===== src/rtl/toggle_cover_collector.sv =====
// toggle_cover_collector
//   Toggle-coverage collector. Watches a WIDTH-bit signal vector, records
//   each cover point the first time it toggles, and streams the global
//   index of every newly covered point through a valid/ready output stage.
//
//   Build option: define TOGGLE_COVER_DIR_EN to split every bit into a rise
//   point (2*i) and a fall point (2*i+1). Without it, any edge of bit i hits
//   point i, and no rise/fall logic is built.
//
// Ports
//   gbl_clk        clock, rising edge
//   reset          synchronous reset, active low
//   en             toggle-detection enable
//   sig[WIDTH]     monitored vector
//   out_valid      a newly covered point is presented
//   out_ready      consumer accepts the presented point
//   out_index[64]  COVER_INDEX + local point number
//   covered_count  distinct points hit since reset
//   all_covered    covered_count == NPTS
module toggle_cover_collector #(
  parameter int          WIDTH       = 11,
  parameter logic [63:0] COVER_INDEX = 64'd0,
  parameter int          COVER_TOTAL = 38253,
`ifdef TOGGLE_COVER_DIR_EN
  localparam int NPTS = 2 * WIDTH,
`else
  localparam int NPTS = WIDTH,
`endif
  localparam int CW = $clog2(NPTS + 1)
) (
  input  logic             gbl_clk,
  input  logic             reset,
  input  logic             en,
  input  logic [WIDTH-1:0] sig,
  output logic             out_valid,
  input  logic             out_ready,
  output logic [63:0]      out_index,
  output logic [CW-1:0]    covered_count,
  output logic             all_covered
);

  localparam int IW = (NPTS > 1) ? $clog2(NPTS) : 1;

  logic [WIDTH-1:0] prev_q;
  logic             primed;
  logic [NPTS-1:0]  detected, newly, hit_q, pending_q, take;
  logic [CW-1:0]    new_cnt;
  logic [IW-1:0]    pick_idx;
  logic             pick_found;
  logic             load;
  logic             arm;

  // COVER_TOTAL is informational only; this empty guard just keeps it
  // referenced so the parameter stays visible on every instance.
  if (COVER_TOTAL < 0) begin : g_total_info
  end

  assign arm = primed & en;

  // Per-bit edge detection into cover points.
  for (genvar i = 0; i < WIDTH; i++) begin : g_bit
`ifdef TOGGLE_COVER_DIR_EN
    assign detected[2*i]   = arm &  sig[i] & ~prev_q[i];
    assign detected[2*i+1] = arm & ~sig[i] &  prev_q[i];
`else
    assign detected[i]     = arm & (sig[i] ^ prev_q[i]);
`endif
  end

  // Already-hit points are ignored for the rest of the reset epoch.
  assign newly = detected & ~hit_q;

  always_comb begin
    new_cnt = '0;
    for (int i = 0; i < NPTS; i++)
      new_cnt = new_cnt + CW'(newly[i]);
  end

  // Lowest-numbered pending point; scanning downward leaves the lowest.
  always_comb begin
    pick_found = 1'b0;
    pick_idx   = '0;
    for (int i = NPTS - 1; i >= 0; i--) begin
      if (pending_q[i]) begin
        pick_found = 1'b1;
        pick_idx   = IW'(i);
      end
    end
  end

  // The output register is free when empty or being accepted this cycle.
  assign load = ~out_valid | out_ready;
  assign take = (load && pick_found) ? (NPTS'(1) << pick_idx) : '0;

  always_ff @(posedge gbl_clk) begin
    if (!reset) begin
      prev_q        <= '0;
      primed        <= 1'b0;
      hit_q         <= '0;
      pending_q     <= '0;
      covered_count <= '0;
      out_valid     <= 1'b0;
      out_index     <= '0;
    end else begin
      prev_q        <= sig;
      primed        <= 1'b1;
      hit_q         <= hit_q | newly;
      // A newly hit point can never be the one being taken (it was not yet
      // hit, so it cannot be pending), so clear-then-set loses nothing.
      pending_q     <= (pending_q & ~take) | newly;
      covered_count <= covered_count + new_cnt;
      if (load) begin
        out_valid <= pick_found;
        if (pick_found)
          out_index <= COVER_INDEX + 64'(pick_idx);
      end
    end
  end

  assign all_covered = (covered_count == CW'(NPTS));

endmodule


===== config.mk =====
export PLATFORM = asap7
export DESIGN_NAME = toggle_cover_collector
export DESIGN_NICKNAME = d
export VERILOG_FILES = /design/src/rtl/toggle_cover_collector.sv
export SDC_FILE = /design/constraint.sdc
export NUM_CORES = 1
export LEC_CHECK = 0
export ABC_AREA = 1
export BUFFER_PORTS_ARGS = -buffer_cell BUFx2_ASAP7_75t_R
export CORE_ASPECT_RATIO = 1.25
export CORE_UTILIZATION = 35
export CORNER = BC
export CTS_CLUSTER_SIZE = 12
export DETAILED_ROUTE_END_ITERATION = 8
export SETUP_SLACK_MARGIN = 40.0
export SLEW_MARGIN = 30
export SYNTH_ARGS = -nofsm -noshare
export SYNTH_HDL_FRONTEND = slang
export SYNTH_SLANG_ARGS = --single-unit

===== constraint.sdc =====
# times in ps, capacitances in fF
create_clock -name gbl_clk -period 870 [get_ports gbl_clk]
set_input_delay 174 -clock gbl_clk [delete_from_list [all_inputs] [get_ports gbl_clk]]
set_output_delay 174 -clock gbl_clk [all_outputs]
set_load 10 [all_outputs]

==> results of run 1 <==
[cells by family after synthesis]
group,after synthesis,synth area share
other,1,0.001190
AND/OR/NAND/NOR,80,0.2032
buffers and inverters,116,0.1968
AO/OA/AOI/OAI,61,0.1786
adder cells (fa/ha/maj),8,0.04246
XOR/XNOR,8,0.03651
flip-flops,43,0.3413
[sequential cells by signal (all words and copies together) (netlist names)]
signal and flops:
pending_q 11, primed 1, prev_q 11, hit_q 11
covered_count 4, out_valid 1, out_index 4
[per-stage QoR]
| step | instances | util | area, sq um | power [mW] | worst slack, ps |
|---|---|---|---|---|---|
| after floorplan | 376 | - | 39.32 | 0.1982 | 321.9 |
| after global routing | 426 | 0.3831 | 39.64 | 0.2563 | 317.9 |
| after CTS | 426 | 0.3831 | 39.64 | 0.2502 | 336.1 |
| after global placement | 419 | 0.3748 | 38.78 | 0.2023 | 297.7 |
| after detailed placement | 419 | 0.3748 | 38.78 | 0.2032 | 287.6 |
| final | 426 | 0.3831 | 39.64 | 0.2483 | 338.6 |
[cells in the final DEF (no fill, tap or decap)]
master    netlist  final
TIELOx1         1     60
INVx1          44     44
DFFHQNx1       43     43
AND2x2         36     36
OA21x2         31     31
BUFx2          65     24
NOR2x1         18     18
AOI21x1        16     16
NAND2x1        11     11
OAI21x1        10     10
FAx1            7      7
AND3x1          5      5
INVx2           5      5
BUFx4           0      5
XNOR2x2         3      3
AND2x4          3      3
NOR2x2          3      3
AO21x1          3      3
XOR2x1          3      3
INVx4           1      1
INVx11          1      1
AND4x2          1      1
OR2x2           1      1
NAND2x2         1      1
AO21x2          1      1
XNOR2x1         1      1
MAJx2           1      1
XOR2x2          1      1
OR5x1           1      1
BUFx12          0      1
BUFx4f          0      1
[critical path, stage by stage]
cell	delay, ps
BUFx2	11
INVx1	6
NOR2x1	25
OA21x2	24
NAND2x1	16
FAx1	53
FAx1	35
INVx1	12
FAx1	40
INVx1	13
FAx1	59
NOR2x1	21
INVx1	17
FAx1	19
XOR2x1	27
NOR2x2	8
[layer usage]
layer	vias up	routed length (microns)
M1	873	-
M5	0	42
M7	-	0
M3	123	250
M6	0	0
M4	48	57
M2	1023	187
[power by group through the flow]
stage                     Sequential, mW  Clock (mW)  Combinational (mW)
after CTS                         0.0903      0.0495               0.110
after global placement            0.0929           0               0.109
final                             0.0902      0.0482               0.110
after floorplan                   0.0925           0               0.106
after detailed placement          0.0930           0               0.110
after global routing              0.0905      0.0515               0.114
[cell type report]
class | count | share of cell area
clock buffer | 7 | 0.02170
inverter | 51 | 0.06289
multi-input combinational | 157 | 0.4270
sequential | 43 | 0.3163
tap | 84 | 0.06179
tie | 60 | 0.06620
timing repair buffer | 24 | 0.04413
[worst min-delay path by stage]
stage / end / slack (ps) / cells after the start
5_1_grt: hit_q[3]$_SDFF_PN0_ / 47 / 2
3_5_place_dp: hit_q[10]$_SDFF_PN0_ / 46 / 2
3_3_place_gp: hit_q[10]$_SDFF_PN0_ / 46 / 2
4_1_cts: hit_q[10]$_SDFF_PN0_ / 46 / 2
2_1_floorplan: hit_q[3]$_SDFF_PN0_ / 45 / 2
6_report: hit_q[5]$_SDFF_PN0_ / 46 / 2
==> flow_metrics.env, run 1 <==
export IMPL_gp_congestion=0.5669
export IMPL_power_leakage_nw=23.88
export IMPL_crit_path_end_kind="flop"
export IMPL_seqPwrFrac=0.363
export IMPL_fmax_mhz=1882
export IMPL_netlist_area_sq_um=36.74
export IMPL_wire_per_inst_microns=1.263
export IMPL_cts_root_buf="BUFx4"
export IMPL_crit_path_start="en"
export IMPL_crit_arrival_ps=563
export IMPL_m2_usage=0.08360
export IMPL_rr_endpoint="covered_count[2]$_SDFF_PN0_"
export IMPL_place_hpwl_microns=458
export IMPL_die_h_microns=13.46
export IMPL_cts_sinks=43
export IMPL_rsz0062_at_grt="no"
export IMPL_num_fill_cells=557
export IMPL_hold_viol=0
export IMPL_worstRegToRegCells=14
export IMPL_holdWs_ps=46.07
export IMPL_ys_warn_count=1
export IMPL_cts_made_buffers=5
export IMPL_cts_setup_buffers=0
export IMPL_seqCellArea_sq_um=12.54
export IMPL_syn_inst=317
export IMPL_tns_ps=0
export IMPL_rows=42
export IMPL_relSlewSlack=0.6915
export IMPL_finalWirelength_microns=538
export IMPL_clock_skew_ps=2.093
export IMPL_grt_busiest_layer="M3"
export IMPL_num_vias=2067
export IMPL_p_comb_frac=0.443
export IMPL_synth_most_common_cell="BUFx2"
export IMPL_setup_viol=0
export IMPL_endpoint="covered_count[2]$_SDFF_PN0_"
export IMPL_drive_gt1_frac=0.3509
export IMPL_grt_pass1_wl_microns=888
export IMPL_hold_start="hit_q[5]$_SDFF_PN0_"
export IMPL_vdd_ir_drop_max_mv=1.178
export IMPL_hp_class="flop to flop"
export IMPL_synth_area_leaders="DFFHQNx1 34%, BUFx2 13%, OA21x2 8.6%"
export IMPL_crit_required_ps=902
export IMPL_synth_async_reset_ratio=0
export IMPL_drc=0
export IMPL_io_buffers=24
export IMPL_layout_min_cycle_time_ps=531.4
export IMPL_multi_input_area_sq_um=16.93
export IMPL_netlist_top_cells_count="65 x BUFx2, 44 x INVx1, 43 x DFFHQNx1, 36 x AND2x2, 31 x OA21x2"
export IMPL_slew_violations=0
export IMPL_syn2layout_area_growth_pct=7.896
export IMPL_synth_largest_area_cell="DFFHQNx1"
export IMPL_timing_rr_start="primed$_DFF_P_"
export IMPL_use_m3=0.09229
export IMPL_antenna_left=0
export IMPL_pwr_density_cell_nw_per_um2=6263
export IMPL_drt_first_iter_violations=28
export IMPL_clock_path_buffers=2
export IMPL_ctsResizeCount=0
export IMPL_path_max_fanout=12
export IMPL_fp_dieW_microns=11.16
export IMPL_drv_cap=0
export IMPL_grt_usage=0.04643
export IMPL_grt_max_degree=36
export IMPL_insertion_delay_ps=43
export IMPL_synth_top_area_share=0.3413
export IMPL_cp_start_kind="primary input"
export IMPL_yosysSeqAreaShare=0.3413
export IMPL_cts_hold_buf=0
export IMPL_htree_num_levels=2
export IMPL_grt_overflow=0
export IMPL_rrSetupSlack_ps=447
export IMPL_tritoncts="built"
export IMPL_ios=85
export IMPL_coreArea_sq_um=103.5
export IMPL_p_switching_mw=0.1033
export IMPL_grt_pass1_vias=2139
export IMPL_post_route_period_util=0.6108
export IMPL_ys_ff_latch=43
export IMPL_tightestPinTransition_ps=98.73
export IMPL_crit_type="primary input to flop"
export IMPL_fin_nets=364
export IMPL_grt_use_m4=0.02516
export IMPL_path_clk_slew_ps=18
export IMPL_synth_area_per_cell_sq_um=0.1159
export IMPL_antenna_cells=0
export IMPL_via_per_inst=4.852
export IMPL_initial_utilization=0.3550
export IMPL_ys_flop_type="DFFHQNx1"
export IMPL_dieArea_sq_um=150.2
export IMPL_dr_pass1_iters=3
export IMPL_status="finished, final reports clean"
export IMPL_swShare=0.4161
export IMPL_p_clk_frac=0.194
export IMPL_intPower_mw=0.1449
export IMPL_ys_types=28
No activity file was read; power rests on OpenSTA's default activity.
==> run 2, diff against run 1 <==
- clock period: 870 -> 497 ps (I/O delays scaled with it)
==> flow_metrics.env, run 2 (same netlist as run 1, synthesis figures left out) <==
export IMPL_antenna_left=0
export IMPL_crit_type="primary input to flop"
export IMPL_rsz0062_at_grt="no"
export IMPL_syn2layout_area_growth_pct=8.927
export IMPL_grt_pass1_vias=2179
export IMPL_crit_top_cell="FAx1"
export IMPL_num_vias=2079
export IMPL_ios=85
export IMPL_slew_violations=0
export IMPL_fin_util=0.3867
export IMPL_pre_cts_ws_ps=5.155
export IMPL_crit_chain="BUFx2 > INVx1 > NOR2x1 > OA21x2 > NAND2x2 > FAx1 > FAx1 > INVx1 > FAx1 > INVx1 > FAx1 > NOR2x1 > INVx2 > FAx1 > XOR2x2 > NOR2x2"
export IMPL_insertion_delay_ps=42
export IMPL_status="finished, final reports clean"
export IMPL_power_total_mw=0.4413
export IMPL_grt_pass1_wl_microns=917
export IMPL_grt_max_degree=36
export IMPL_gp_congestion=0.5577
export IMPL_cts_sinks=43
export IMPL_tritoncts="built"
export IMPL_htree_num_levels=2
export IMPL_relSlewSlack=0.6860
export IMPL_hp_class="flop to flop"
export IMPL_antenna_cells=0
export IMPL_die_h_microns=13.46
export IMPL_tns_ps=0
export IMPL_drt_first_iter_violations=26
export IMPL_timing_final_ws_setup_ps=62.13
export IMPL_crit_arrival_ps=466
export IMPL_vdd_ir_drop_max_mv=2.344
export IMPL_place_hpwl_microns=466.9
export IMPL_drc=0
export IMPL_post_route_period_util=0.8750
export IMPL_drv_cap=0
export IMPL_path_max_fanout=7
export IMPL_io_buffers=24
export IMPL_crit_path_end_kind="flop"
export IMPL_finalWirelength_microns=551
export IMPL_cts_hold_buf=0
export IMPL_drive_gt1_frac=0.3681
export IMPL_grt_usage=0.04724
export IMPL_wire_per_inst_microns=1.284
export IMPL_coreArea_sq_um=103.5
export IMPL_grt_overflow=0
export IMPL_slowest_delay_ps=62
export IMPL_dr_pass1_iters=3
export IMPL_holdWs_ps=46.19
export IMPL_fmax_mhz=2300
export IMPL_top_regs="hit_q (11), pending_q (11), prev_q (11)"
export IMPL_clock_path_buffers=2
export IMPL_via_per_inst=4.846
export IMPL_crit_required_ps=528
export IMPL_tightestPinTransition_ps=100.5
export IMPL_rows=42
export IMPL_hold_viol=0
export IMPL_path_clk_slew_ps=19
export IMPL_final_common_cell="TIELOx1"
export IMPL_setup_viol=0
export IMPL_layout_min_cycle_time_ps=434.9
export IMPL_final_cell_mix="60 x TIELOx1, 43 x INVx1, 43 x DFFHQNx1, 35 x AND2x2, 31 x OA21x2"
export IMPL_cp_start_kind="primary input"
export IMPL_cts_made_buffers=5
export IMPL_initial_utilization=0.3550
export IMPL_fin_nets=366
export IMPL_cpLargestDelayFamily="adder cells"
export IMPL_cts_root_buf="BUFx4"
export IMPL_pwr_density_cell_nw_per_um2=11030
export IMPL_clock_skew_ps=2.857
export IMPL_fp_dieW_microns=11.16
export IMPL_slowest_stage="FAx1"
export IMPL_power_leakage_nw=24.29
export IMPL_dieArea_sq_um=150.2
export IMPL_path_buf_inv=5
-- run 2: worst reg2reg max path, stage by stage, from the launching register on --
cell and delay, ps:
DFFHQNx1 39, NOR2x1 21, OA21x2 23, NAND2x2 12
FAx1 48, FAx1 38, INVx1 15, FAx1 36
INVx1 12, FAx1 62, NOR2x1 21, INVx2 10
FAx1 18, XOR2x2 29, NOR2x2 7
-- run 2: repair_timing --
item / 4_1_cts / 5_1_grt
endpoints found under the setup margin: 0 / 1
setup buffers: 0 / 1
gates resized for setup: 0 / 0
-- run 2: where the power goes --
part / switching [mW] / internal, mW
sequential: 0.0103 / 0.148
combinational: 0.131 / 0.0678
clock: 0.0421 / 0.0428
-- run 2: layout make-up --
cell class                 instances  area (sq um)
fill                             550         63.47
multi-input combinational        157         17.09
sequential                        43         12.54
tie                               60         2.624
inverter                          51         2.508
tap                               84         2.449
timing repair buffer              26         1.925
clock buffer                       8        0.8894
-- run 2: metal layers --
metal,wire length [microns],up-vias,global-route usage
M7,0,-,0
M5,40,0,0.02457
M2,196,1050,0.08831
M6,0,0,0
M3,258,104,0.09352
M1,-,880,-
M4,57,45,0.02570
-- run 2: worst paths after layout --
path	slack, ps	cells past startpoint	startpoint	to
max	62	16	en	covered_count[2]$_SDFF_PN0_
min	46	2	hit_q[8]$_SDFF_PN0_	hit_q[8]$_SDFF_PN0_
max reg2reg	96	14	primed$_DFF_P_	covered_count[2]$_SDFF_PN0_
min reg2reg	46	2	hit_q[8]$_SDFF_PN0_	hit_q[8]$_SDFF_PN0_
-- run 2: per-stage QoR --
step | area [sq um] | cells
finish | 40.02 | 429
global route | 40.02 | 429
CTS | 39.93 | 428
detailed placement | 39.05 | 420
global placement | 39.05 | 420
floorplan | 39.51 | 376
==> run 3, diff against run 2 <==
- PLACE_DENSITY_LB_ADDON: not set -> 0.15
==> flow_metrics.env, run 3 (same netlist as run 1, synthesis figures left out) <==
export IMPL_fmax_mhz=2356
export IMPL_tns_ps=0
export IMPL_top_regs="hit_q (11), pending_q (11), prev_q (11)"
export IMPL_drive_gt1_frac=0.3681
export IMPL_setup_viol=0
export IMPL_fp_dieW_microns=11.16
export IMPL_antenna_cells=0
export IMPL_die_h_microns=13.46
export IMPL_cts_hold_buf=0
export IMPL_relSlewSlack=0.6889
export IMPL_grt_pass1_vias=2099
export IMPL_layout_min_cycle_time_ps=424.5
export IMPL_post_route_period_util=0.8541
export IMPL_initial_utilization=0.3550
export IMPL_hold_viol=0
export IMPL_insertion_delay_ps=43
export IMPL_grt_use_m4=0.02652
export IMPL_crit_type="primary input to flop"
export IMPL_pwr_density_cell_nw_per_um2=10970
export IMPL_dr_pass1_iters=3
export IMPL_io_buffers=24
export IMPL_hp_class="flop to flop"
export IMPL_rows=42
export IMPL_crit_arrival_ps=456
export IMPL_path_max_fanout=9
export IMPL_ios=85
export IMPL_m2_usage=0.08301
export IMPL_grt_usage=0.04713
export IMPL_syn2layout_area_growth_pct=9.007
export IMPL_cp_start_kind="primary input"
export IMPL_tightestPinTransition_ps=99.56
export IMPL_finalWirelength_microns=559
export IMPL_place_inst=420
export IMPL_num_vias=2056
export IMPL_fin_nets=366
export IMPL_gp_congestion=0.5535
export IMPL_power_total_mw=0.4394
export IMPL_tritoncts="built"
export IMPL_final_common_cell="TIELOx1"
export IMPL_rsz0062_at_grt="no"
export IMPL_vdd_ir_drop_max_mv=2.175
export IMPL_clock_skew_ps=2.509
export IMPL_pre_cts_ws_ps=4.084
export IMPL_drc=0
export IMPL_dieArea_sq_um=150.2
export IMPL_grt_pass1_wl_microns=893
export IMPL_cts_root_buf="BUFx4"
export IMPL_wire_per_inst_microns=1.303
export IMPL_drv_cap=0
export IMPL_cts_sinks=43
export IMPL_coreArea_sq_um=103.5
export IMPL_timing_final_ws_setup_ps=72.50
export IMPL_cts_setup_buffers=0
export IMPL_status="finished, final reports clean"
export IMPL_final_cell_mix="60 x TIELOx1, 43 x INVx1, 43 x DFFHQNx1, 35 x AND2x2, 31 x OA21x2"
export IMPL_htree_num_levels=2
export IMPL_num_fill_cells=568
export IMPL_clock_path_buffers=2
export IMPL_use_m3=0.09619
export IMPL_grt_busiest_layer="M3"
export IMPL_path_clk_slew_ps=20
export IMPL_crit_path_end_kind="flop"
export IMPL_antenna_left=0
export IMPL_grt_overflow=0
export IMPL_ctsResizeCount=0
export IMPL_via_per_inst=4.793
export IMPL_drt_first_iter_violations=25
export IMPL_grt_max_degree=36
export IMPL_place_hpwl_microns=472.4
export IMPL_slew_violations=0
export IMPL_crit_required_ps=529
export IMPL_power_leakage_nw=24.40
export IMPL_cts_made_buffers=5
export IMPL_stdcell_count=429
## run 3: cell types whose count changed in the layout (fill, tap and decap cells not counted)
cell,change
BUFx2,-2
INVx3,+1
INVx5,+1
## run 3: area by class of cell
| class | instances | area [sq um] | area share |
|---|---|---|---|
| Clock buffer | 6 | 0.7436 | 0.01857 |
| Clock inverter | 2 | 0.1750 | 0.004368 |
| Inverter | 51 | 2.508 | 0.06261 |
| Multi-Input combinational cell | 157 | 17.09 | 0.4266 |
| Sequential cell | 43 | 12.54 | 0.3131 |
| Tap cell | 84 | 2.449 | 0.06116 |
| Tie cell | 60 | 2.624 | 0.06553 |
| Timing Repair Buffer | 26 | 1.925 | 0.04805 |
## run 3: metal layers
layer / wire, microns / part of all wire
M7: 0 / 0
M6: 0 / 0
M5: 39 / 0.070
M4: 57 / 0.10
M3: 269 / 0.48
M2: 192 / 0.34
## run 3: final timing paths
| kind | from | endpoint | slack, ps | cells after the start |
|---|---|---|---|---|
| setup / recovery | en | covered_count[2]$_SDFF_PN0_ | 72 | 16 |
| hold / removal | hit_q[8]$_SDFF_PN0_ | hit_q[8]$_SDFF_PN0_ | 46 | 2 |
| setup reg to reg | primed$_DFF_P_ | covered_count[2]$_SDFF_PN0_ | 106 | 14 |
| hold reg to reg | hit_q[8]$_SDFF_PN0_ | hit_q[8]$_SDFF_PN0_ | 46 | 2 |
## run 3: metrics by stage
stage                     utilization  instance area, sq um  hold slack (ps)
after floorplan                     -                 39.51            44.85
after global placement         0.3773                 39.05            45.78
after detailed placement       0.3773                 39.05            45.78
after CTS                      0.3862                 39.96            46.25
after global routing           0.3870                 40.05            47.35
final                          0.3870                 40.05            45.97
## run 3: worst max-delay path: stages
cell and delay [ps]:
BUFx2 11, INVx1 6, NOR2x1 22, OA21x2 25
NAND2x2 12, FAx1 47, FAx1 34, INVx1 14
FAx1 39, INVx1 13, FAx1 50, NOR2x1 21
INVx2 10, FAx1 17, XOR2x2 27, NOR2x2 7
## run 3: power by group
group,internal [mW],switching (mW),leakage [nW]
Combinational,0.0651,0.130,16.7
Sequential,0.148,0.0103,6.95
Clock,0.0405,0.0463,0.739
